==> src/rtl/switch_debounce4.sv <==
// switch_debounce4: 2-flop synchroniser and per-channel debounce for four switches, with
// registered levels a..d and a one-cycle change strobe. Auto-scan mode under SWDB_AUTOSCAN_EN.
module switch_debounce4 #(
    parameter int unsigned CNT_MAX  = 12000,
    parameter int unsigned CNT_W    = 14,
    parameter int unsigned SCAN_DIV = 12000000
) (
    input  logic       clk,
    input  logic       rst_n,
    input  logic [3:0] sw_in,
    input  logic       scan_sel,
    output logic       a,
    output logic       b,
    output logic       c,
    output logic       d,
    output logic       changed
);

    localparam logic [CNT_W-1:0] CNT_LAST = CNT_W'(CNT_MAX - 1);
    localparam int unsigned DIV_W = (SCAN_DIV > 1) ? $clog2(SCAN_DIV) : 1;

    logic [3:0]       r_sync1;
    logic [3:0]       r_sync2;
    logic [3:0]       r_db;
    logic [3:0]       w_db_d;
    logic [3:0]       w_src;
    logic [3:0]       r_out;
    logic             r_chg;
    logic [CNT_W-1:0] r_cnt   [4];
    logic [CNT_W-1:0] w_cnt_d [4];

    // Any sample matching the debounced level restarts that channel's count.
    always_comb begin
        w_db_d = r_db;
        for (int i = 0; i < 4; i++) begin
            w_cnt_d[i] = '0;
            if (r_sync2[i] != r_db[i]) begin
                if (r_cnt[i] == CNT_LAST) begin
                    w_db_d[i] = r_sync2[i];
                end else begin
                    w_cnt_d[i] = r_cnt[i] + 1'b1;
                end
            end
        end
    end

    always_ff @(posedge clk or negedge rst_n) begin
        if (!rst_n) begin
            r_sync1 <= '0;
            r_sync2 <= '0;
            r_db    <= '0;
            r_out   <= '0;
            r_chg   <= 1'b0;
            for (int i = 0; i < 4; i++) begin
                r_cnt[i] <= '0;
            end
        end else begin
            r_sync1 <= sw_in;
            r_sync2 <= r_sync1;
            r_db    <= w_db_d;
            r_out   <= w_src;
            r_chg   <= (w_src != r_out);
            for (int i = 0; i < 4; i++) begin
                r_cnt[i] <= w_cnt_d[i];
            end
        end
    end

`ifdef SWDB_AUTOSCAN_EN
    logic [DIV_W-1:0] r_scan_div;
    logic [3:0]       r_scan_code;

    always_ff @(posedge clk or negedge rst_n) begin
        if (!rst_n) begin
            r_scan_div  <= '0;
            r_scan_code <= '0;
        end else if (!scan_sel) begin
            r_scan_div  <= '0;
            r_scan_code <= '0;
        end else if (r_scan_div == DIV_W'(SCAN_DIV - 1)) begin
            r_scan_div  <= '0;
            r_scan_code <= r_scan_code + 4'd1;
        end else begin
            r_scan_div  <= r_scan_div + 1'b1;
        end
    end

    assign w_src = scan_sel ? r_scan_code : r_db;
`else
    // scan_sel has no function in this build.
    logic [DIV_W:0] w_unused_cfg;
    assign w_unused_cfg = {scan_sel, {DIV_W{1'b0}}};
    assign w_src = r_db;
`endif

    assign {a, b, c, d} = r_out;
    assign changed      = r_chg;

endmodule

==> config.mk <==
export PLATFORM = ihp-sg13g2
export DESIGN_NAME = switch_debounce4
export DESIGN_NICKNAME = d
export VERILOG_FILES = /design/src/rtl/switch_debounce4.sv
export SDC_FILE = /design/constraint.sdc
export NUM_CORES = 1
export LEC_CHECK = 0
export BUFFER_PORTS_ARGS = -buffer_cell sg13g2_buf_2
export CAP_MARGIN = 40
export CELL_PAD_IN_SITES_DETAIL_PLACEMENT = 2
export CELL_PAD_IN_SITES_GLOBAL_PLACEMENT = 2
export CORE_ASPECT_RATIO = 1.1
export CORE_UTILIZATION = 46
export CTS_BUF_LIST = sg13g2_buf_8 sg13g2_buf_16
export CTS_CLUSTER_DIAMETER = 40
export DETAILED_ROUTE_END_ITERATION = 8
export HOLD_SLACK_MARGIN = 0.1
export PLACE_DENSITY = 0.9
export SLEW_MARGIN = 20
export SYNTH_ARGS = -nofsm -noshare
export SYNTH_HDL_FRONTEND = slang
export SYNTH_SLANG_ARGS = --single-unit
==> constraint.sdc <==
create_clock -name clk -period 2.1 [get_ports clk]
set_input_delay 0.315 -clock clk [delete_from_list [all_inputs] [get_ports clk]]
set_output_delay 0.315 -clock clk [all_outputs]
set_load 0.005 [all_outputs]
==> flow_summary_export.csv, run 1 <==
group,metric,value,unit
power_and_ir_drop,leakage,397,nW
routing,routed_wl,10500,um
sta,slew_headroom,0.828,
placement,post-dp-hpwl,6530,um
hold_path,holdPathStages,0,
sta,hold_viol_final,0,
outcome,status,"finished, violations left",
routing,dr.pass1.iters,5,
routing,wl_per_cell,29.5,um
synth,synth_mux_area_frac,0.0121,
grt,grt_max_degree,17,
synth,yosys.area.top_type,"dfrbpq_1",
synth,ys_dominant_reg_cell,"dfrbpq_1",
sta,fmax,704,MHz
synth,synth_common_cells,"dfrbpq_1 (73), nor2_1 (69), xnor2_1 (44), nand3_1 (19)",
synth,synthDominantCellAreaShare,0.596,
placement,place_area,6120,um2
synth,ys_types,25,
outcome,violations,"max-fanout violations",
grt,grt_overflow,0,
placement,dp_cells,327,
placement,gp_congestion,0.463,
routing,drc,0,
sta,worst_slew_pin_slew,430,ps
die,rows,31,
layout,antenna_cells,0,
synth,syn_area_per_cell,19.4,um2
routing,postRouteAntennaNets,0,
routing,via_per_inst,6.46,
sta,finalMaxSlewViolations,0,
clock_tree,postCtsSetupBuffers,0,
synth,syn_area,6000,um2
grt,grt_pass1_vias,2481,
hold_path,hold_path_class,"flip-flop to flip-flop",
sta,rsz0062_at_grt,"no",
power_and_ir_drop,power_density,518,nW/um2
setup_path,reg2reg_depth,4,
layout,nets,357,
layout,syn_to_final_growth,16.1,%
synth,synthSimpleGateAreaFrac,0.217,
routing,dr.first_iter.drc_count,119,
sta,final-setup-viol-count,0,
run,cap_viol_max_count,0,
synth,synth-seq-cells,73,
die,die_area,22300,um2
layout,drive_gt1_frac,0.0761,
synth,ys.warnings.count,1,
placement,portBuffers,10,
setup_path,worstPathRequired,2270,ps
sta,post-route-period-util,0.677,
synth,synthCells,309,
die,ioPinCount,12,
synth,syn-num-nets,316,
grt,track_usage,0.0699,
routing,vias,2294,
layout,stdcell_count,355,
die,initial_core_util,0.472,
grt,grt_pass1_wl,17100,um
synth,synth_comb_area_leader,"simple AND/OR/NAND/NOR gates",
sta,fin_crit,1420,ps
placement,pre_cts_slack,758,ps
clock_tree,clk_latency,290,ps
setup_path,critPathKind,"flip-flop to flip-flop",
clock_tree,clockBufferDepth,2,
die,tapCellCount,0,
setup_path,cp_max_fo,8,
synth,synth_most_common_cell,"dfrbpq_1",
die,die_w,144,um
clock_tree,cts-htree-levels,4,
clock_tree,cts.reportedPaths.clkPinSlew,30,ps
layout,stdcell_area,6970,um2
grt,antenna_found_initial,0,
setup_path,cp-end-kind,"flip-flop",
sta,setup-tns-final,0,ps
power_and_ir_drop,max-vdd-ir-drop,0.00301,V
synth,netlist_top_cells_area,"dfrbpq_1 (60%), xnor2_1 (11%), nor2_1 (8.3%)",
clock_tree,cts_tree,"done",
synth,synthXorXnorAreaFrac,0.145,
sta,drv_fanout,1,
clock_tree,numCtsBuffers,17,
setup_path,crit_path_start_kind,"flip-flop",
clock_tree,cts_sinks,73,
setup_path,crit_arrival,1600,ps
die,coreArea,12700,um2
synth,seq_area_frac_synth,0.596,
clock_tree,cts_root_buffer,"buf_8",
synth,synth_compound_area_frac,0.00665,
sta,finalWorstSetupSlack,679,ps
die,die_h,155,um
sta,fin_skew,9.52,ps
## worst max-delay path, stage by stage, from the launching register on
cell and delay [ps]:
dfrbpq_1 240, nand4_1 410, nor4_1 330, a21o_1 260, nor2_1 70
## logic make-up after synthesis
family | Yosys count
buffers and inverters | 17
muxes | 4
and+or+nand+nor | 151
DFF | 73
AOI/OAI and AO/OA | 4
xor gates and xnor gates | 60
## state kept, by name (all words and copies together), names as in the netlist
signal   cells
r_cnt       56
r_db         4
r_out        4
r_sync1      4
r_sync2      4
changed      1
## through the flow
step | power, mW | utilization | hold slack (ps)
after floorplan | 1.96 | - | 184
after global placement | 1.99 | 0.481 | 187
after detailed placement | 1.99 | 0.481 | 187
after CTS | 3.63 | 0.546 | 101
after global routing | 3.70 | 0.548 | 216
final | 3.61 | 0.548 | 200
## metal layers
| layer | global-route usage | wire (um) |
|---|---|---|
| Metal2 | 0.194 | 6350 |
| Metal3 | 0.0947 | 3930 |
| Metal4 | 0.00122 | 212 |
| Metal5 | 0 | 0 |
## path summary, 6_finish.rpt
kind                       startpoint          to  slack (ps)
hold / removal             r_sync1[1]  r_sync2[1]         200
setup / recovery             r_cnt[0]    r_cnt[7]         680
max in group asynchronous       rst_n   r_cnt[23]        1240
hold reg to reg            r_sync1[1]  r_sync2[1]         200
setup reg to reg             r_cnt[0]    r_cnt[7]         680
min in group asynchronous       rst_n    r_cnt[3]         410
## cells in the final DEF, fill, tap and decap left out, types with 3 or more instances in the layout
| master | instances |
|---|---|
| nor2_1 | 69 |
| nand4_1 | 12 |
| and4_1 | 5 |
| dlygate4sd3_1 | 4 |
| inv_1 | 18 |
| o21ai_1 | 3 |
| buf_2 | 10 |
| xor2_1 | 16 |
| nand2_1 | 16 |
| mux2_1 | 4 |
| nor4_1 | 11 |
| buf_16 | 16 |
| nor3_1 | 9 |
| dfrbpq_1 | 73 |
| xnor2_1 | 44 |
| buf_1 | 14 |
| nand3_1 | 19 |
## area by class of cell
cell class,instances,area [um2]
clock buffers,17,749
clock inverters,7,38.1
fillers,718,5740
inverters,11,59.9
multi-input cells,219,2290
flip-flops and latches,73,3580
repair buffers,28,258
## repair_timing
| action | CTS | global route |
|---|---|---|
| hold endpoints to repair | 2 | 2 |
| resized for setup | 0 | 0 |
| hold buffers | 2 | 2 |
## power by group
group / internal, mW / total, mW / switching [mW]
clock network: 1.15 / 1.63 / 0.479
registers: 1.91 / 1.92 / 0.0190
logic: 0.0214 / 0.0600 / 0.0386
(Power assumes the default switching activity.)
==> inputs of run 2 (changes only) <==
--- a/config.mk
+++ b/config.mk
@@ -10,12 +10,12 @@
 export CELL_PAD_IN_SITES_DETAIL_PLACEMENT = 2
 export CELL_PAD_IN_SITES_GLOBAL_PLACEMENT = 2
 export CORE_ASPECT_RATIO = 1.1
-export CORE_UTILIZATION = 46
+export CORE_UTILIZATION = 43
 export CTS_BUF_LIST = sg13g2_buf_8 sg13g2_buf_16
 export CTS_CLUSTER_DIAMETER = 40
 export DETAILED_ROUTE_END_ITERATION = 8
 export HOLD_SLACK_MARGIN = 0.1
-export PLACE_DENSITY = 0.9
+export PLACE_DENSITY = 0.85
 export SLEW_MARGIN = 20
 export SYNTH_ARGS = -nofsm -noshare
 export SYNTH_HDL_FRONTEND = slang
==> constraint.sdc (replaced) <==
create_clock -name clk -period 1.4 [get_ports clk]
set_input_delay 0.21 -clock clk [delete_from_list [all_inputs] [get_ports clk]]
set_output_delay 0.21 -clock clk [all_outputs]
set_load 0.005 [all_outputs]
==> flow_summary_export.csv, run 2 (synthesis gave the netlist of run 1 again) <==
group,metric,value,unit
die,initial_core_util,0.442,
sta,finalMaxSlewViolations,0,
setup_path,max_stage_delay,300,ps
power_and_ir_drop,power.internal,4.62,mW
routing,dr.first_iter.drc_count,114,
grt,grt_pass1_vias,2522,
placement,dp_cells,335,
sta,slew_headroom,0.842,
layout,stdcell_area,7030,um2
power_and_ir_drop,p_seq_frac,0.534,
sta,worst_slew_pin_slew,397,ps
sta,drv_fanout,1,
grt,grt_max_degree,17,
sta,fin_crit,1210,ps
clock_tree,ctsResizeCount,0,
setup_path,crit_path_start_kind,"flip-flop",
power_and_ir_drop,p_sw_frac,0.146,
power_and_ir_drop,power_density,768,nW/um2
clock_tree,numCtsBuffers,17,
clock_tree,clk_latency,290,ps
die,die_h,159,um
power_and_ir_drop,combPwrFrac,0.017,
outcome,status,"finished, violations left",
setup_path,cp-end-kind,"flip-flop",
sta,post-route-period-util,0.863,
layout,fin_util,0.518,
layout,layout_common_cells,"dfrbpq_1 (73), nor2_1 (69), xnor2_1 (44), nand3_1 (19), buf_1 (19)",
die,tapCellCount,0,
power_and_ir_drop,power,5.40,mW
grt,track_usage,0.0642,
layout,syn_to_final_growth,17.2,%
placement,gp_congestion,0.457,
power_and_ir_drop,switchingPower,0.788,mW
sta,fmax,827,MHz
routing,routed_wl,10000,um
clock_tree,cts.reportedPaths.clkPinSlew,30,ps
routing,postRouteAntennaNets,0,
layout,drive_gt1_frac,0.0826,
die,die_area,23500,um2
layout,layout_commonest_cell,"dfrbpq_1",
setup_path,worstPathRequired,1570,ps
grt,grt_overflow,0,
grt,grt_pass1_wl,17100,um
layout,antenna_cells,0,
die,die_w,148,um
clock_tree,postCtsSetupBuffers,0,
routing,wl_per_cell,27.6,um
clock_tree,cts_sinks,73,
clock_tree,cts-htree-levels,4,
layout,largest_reg_flops,56,
routing,vias,2268,
routing,via_per_inst,6.25,
die,ioPinCount,12,
power_and_ir_drop,leakage,447,nW
setup_path,cp_cell_sequence,"nand4_1 > nor4_1 > a21o_1 > nor2_1",
routing,drc,0,
sta,fin_skew,2.71,ps
clock_tree,cts_hold_buf,4,
clock_tree,cts_tree,"done",
power_and_ir_drop,power.share.clock,0.448,
clock_tree,cts_root_buffer,"buf_8",
grt,antenna_found_initial,0,
die,coreArea,13600,um2
setup_path,slowest_stage,"nor4_1",
setup_path,critPathKind,"flip-flop to flip-flop",
sta,hold_viol_final,0,
sta,final-setup-viol-count,0,
routing,dr.pass1.iters,4,
run,cap_viol_max_count,0,
placement,place_area,6180,um2
placement,portBuffers,10,
power_and_ir_drop,max-vdd-ir-drop,0.00594,V
hold_path,hold_path_class,"input port to asynchronous set/reset pin",
placement,post-dp-hpwl,6620,um
layout,nets,365,
layout,regMostFlops,"r_cnt",
setup_path,cp_max_fo,7,
sta,setup-tns-final,0,ps
die,rows,32,
layout,stdcell_count,363,
setup_path,crit_arrival,1380,ps
clock_tree,clockBufferDepth,2,
sta,rsz0062_at_grt,"no",
outcome,violations,"max-fanout violations",
[run 2: cell count changes in the layout (fill, tap and decap cells not counted)]
cell and change:
buf_1 +5, buf_2 +3
[run 2: area by class of cell]
class                           count  area [um2]
Sequential cell                    73        3580
Multi-Input combinational cell    219        2290
Clock inverter                      7        38.1
Timing Repair Buffer               36         321
Inverter                           11        59.9
Clock buffer                       17         749
Fill cell                         794        6550
[run 2: worst max-delay path: cells and delay by family (launching register included)]
kind	cells	cell delay, ps
AOI/OAI and AO/OA	1	270
DFF	1	240
and+or+nand+nor	3	580
[run 2: power groups by stage]
stage          Sequential [mW]  Combinational (mW)  Clock [mW]
2_1_floorplan             2.90              0.0345           0
3_3_place_gp              2.91              0.0821           0
3_5_place_dp              2.91              0.0859           0
4_1_cts                   2.89              0.0965        2.45
5_1_grt                   2.89               0.107        2.55
6_report                  2.89              0.0942        2.42
[run 2: per-stage QoR]
step	hold slack, ps	setup slack, ps
final	137	191
after global placement	185	292
after detailed placement	185	209
after CTS	131	181
after floorplan	184	400
after global routing	127	52.7
[run 2: path summary, 6_finish.rpt]
kind,endpoint,slack [ps],cells past startpoint,from
worst max-delay path,r_cnt[5],190,4,r_cnt[0]
worst min-delay path,r_cnt[43],140,1,rst_n
worst max register to register,r_cnt[5],190,4,r_cnt[0]
worst min register to register,r_sync2[0],200,0,r_sync1[0]
max in group asynchronous,r_cnt[55],810,3,rst_n
min in group clk,r_sync2[0],200,0,r_sync1[0]
[run 2: routing by layer]
metal | global-route usage | wire (um) | vias to the layer above
Metal1 | - | - | 1192
Metal5 | 0 | 0 | -
Metal4 | 0 | 55 | 0
Metal2 | 0.180 | 6050 | 1060
Metal3 | 0.0867 | 3900 | 16
==> inputs of run 3 (changes only) <==
--- a/config.mk
+++ b/config.mk
@@ -10,12 +10,12 @@
 export CELL_PAD_IN_SITES_DETAIL_PLACEMENT = 2
 export CELL_PAD_IN_SITES_GLOBAL_PLACEMENT = 2
 export CORE_ASPECT_RATIO = 1.1
-export CORE_UTILIZATION = 43
+export CORE_UTILIZATION = 46
 export CTS_BUF_LIST = sg13g2_buf_8 sg13g2_buf_16
 export CTS_CLUSTER_DIAMETER = 40
 export DETAILED_ROUTE_END_ITERATION = 8
 export HOLD_SLACK_MARGIN = 0.1
-export PLACE_DENSITY = 0.85
+export PLACE_DENSITY = 0.9
 export SLEW_MARGIN = 20
 export SYNTH_ARGS = -nofsm -noshare
 export SYNTH_HDL_FRONTEND = slang
==> constraint.sdc (replaced) <==
create_clock -name clk -period 1.5 [get_ports clk]
set_input_delay 0.225 -clock clk [delete_from_list [all_inputs] [get_ports clk]]
set_output_delay 0.225 -clock clk [all_outputs]
set_load 0.005 [all_outputs]
==> flow_summary_export.csv, run 3 (synthesis gave the netlist of run 1 again) <==
group,metric,value,unit
hold_path,hold_path_class,"input port to asynchronous set/reset pin",
grt,track_usage,0.0722,
setup_path,crit_arrival,1490,ps
layout,regMostFlops,"r_cnt",
sta,fmax,757,MHz
grt,antenna_found_initial,0,
setup_path,cp_max_fo,8,
clock_tree,cts.reportedPaths.clkPinSlew,30,ps
die,coreArea,12700,um2
grt,grt_pass1_wl,17500,um
clock_tree,cts_tree,"done",
die,ioPinCount,12,
placement,post-dp-hpwl,6700,um
placement,dp_cells,331,
setup_path,slowest_stage,"nor4_1",
placement,gp_congestion,0.461,
sta,worst_slew_pin_slew,394,ps
layout,nets,361,
power_and_ir_drop,power_density,721,nW/um2
layout,layout_common_cells,"dfrbpq_1 (73), nor2_1 (69), xnor2_1 (44), nand3_1 (19), inv_1 (18)",
clock_tree,cts_hold_buf,4,
layout,n_fill_cell,710,
setup_path,cp_top_family,"simple AND/OR/NAND/NOR gates",
setup_path,regToRegStartpoint,"r_cnt[28]",
routing,postRouteAntennaNets,0,
routing,drc,0,
grt,grt_pass1_vias,2553,
layout,stdcell_count,359,
power_and_ir_drop,max-vdd-ir-drop,0.00512,V
die,initial_core_util,0.472,
routing,routed_wl,10900,um
sta,setup-tns-final,0,ps
power_and_ir_drop,leakage,397,nW
clock_tree,clockBufferDepth,2,
setup_path,cp_cell_sequence,"nand4_1 > buf_1 > nor4_1 > xnor2_1 > nor2_1",
sta,hold_viol_final,0,
grt,grt_util_metal4,0.00122,
layout,drive_gt1_frac,0.0836,
clock_tree,ctsResizeCount,0,
sta,final-setup-viol-count,0,
sta,fin_crit,1320,ps
layout,fin_util,0.551,
die,rows,31,
clock_tree,cts_sinks,73,
clock_tree,cts-htree-levels,4,
setup_path,crit_path_start_kind,"flip-flop",
sta,finalMaxSlewViolations,0,
grt,use_metal3,0.0966,
die,tapCellCount,0,
die,die_area,22300,um2
clock_tree,numCtsBuffers,17,
grt,grt_util_metal2,0.201,
layout,antenna_cells,0,
placement,portBuffers,10,
die,die_h,155,um
grt,grt_overflow,0,
routing,dr.first_iter.drc_count,161,
routing,vias,2347,
routing,wl_per_cell,30.3,um
setup_path,cp-end-kind,"flip-flop",
clock_tree,clk_latency,290,ps
clock_tree,cts_root_buffer,"buf_8",
grt,grt_max_degree,17,
run,cap_viol_max_count,0,
setup_path,reg2reg_slack,180,ps
setup_path,worstPathRequired,1670,ps
outcome,status,"finished, violations left",
sta,slew_headroom,0.843,
sta,drv_fanout,1,
setup_path,critPathKind,"flip-flop to flip-flop",
sta,post-route-period-util,0.881,
die,die_w,144,um
setup_path,reg2reg_depth,5,
setup_path,path_buf_inv,1,
grt,grt.busiest_layer,"Metal2",
layout,layout_commonest_cell,"dfrbpq_1",
sta,fin_skew,3.10,ps
routing,via_per_inst,6.54,
setup_path,worst_r2r_endpoint,"r_cnt[40]",
clock_tree,postCtsSetupBuffers,0,
layout,largest_reg_flops,56,
layout,syn_to_final_growth,16.7,%
outcome,violations,"max-fanout violations",
setup_path,max_stage_delay,300,ps
sta,rsz0062_at_grt,"no",
routing,dr.pass1.iters,4,
-- run 3: cell types whose count changed in the layout (fill, tap and decap cells not counted) --
cell   change
buf_1      -4
-- run 3: where the power goes --
| part | internal, mW | switching (mW) |
|---|---|---|
| combinational | 0.0319 | 0.0556 |
| sequential | 2.67 | 0.0282 |
| clock | 1.61 | 0.662 |
| total | 4.31 | 0.746 |
-- run 3: stage by stage --
stage / hold WS (ps) / power [mW] / setup slack (ps) / instance area [um2]
2_1_floorplan: 184 / 2.74 / 500 / 6000
4_1_cts: 141 / 5.08 / 162 / 7000
5_1_grt: 141 / 5.17 / 78.9 / 7000
3_3_place_gp: 192 / 2.79 / 320 / 6150
6_report: 149 / 5.05 / 178 / 7000
3_5_place_dp: 191 / 2.79 / 256 / 6150
-- run 3: final cells by class --
class	count	area [um2]	share of cell area
timing repair buffer	32	292	0.0417
multi-input combinational	219	2290	0.327
inverter	11	59.9	0.00855
sequential	73	3580	0.511
clock inverter	7	38.1	0.00544
clock buffer	17	749	0.107
-- run 3: worst max-delay path by stage --
stage | from | slack [ps] | cells after the start | end
CTS | r_cnt[28] | 160 | 5 | r_cnt[40]
detailed placement | r_cnt[42] | 260 | 4 | r_cnt[53]
finish | r_cnt[28] | 180 | 5 | r_cnt[40]
global route | r_cnt[42] | 80 | 4 | r_cnt[53]
global placement | r_cnt[42] | 320 | 4 | r_cnt[52]
floorplan | r_cnt[28] | 500 | 5 | r_cnt[33]
-- run 3: per-layer routing --
layer	up-vias	routed length, um
Metal1	1195	-
Metal2	1127	6640
Metal3	25	4090
Metal4	0	152
Metal5	-	0
-- run 3: worst register-to-register path, stage delays in order (launching register included) --
cell      delay [ps]
dfrbpq_1         250
nand4_1          230
buf_1            210
nor4_1           300
xnor2_1          160
nor2_1            60
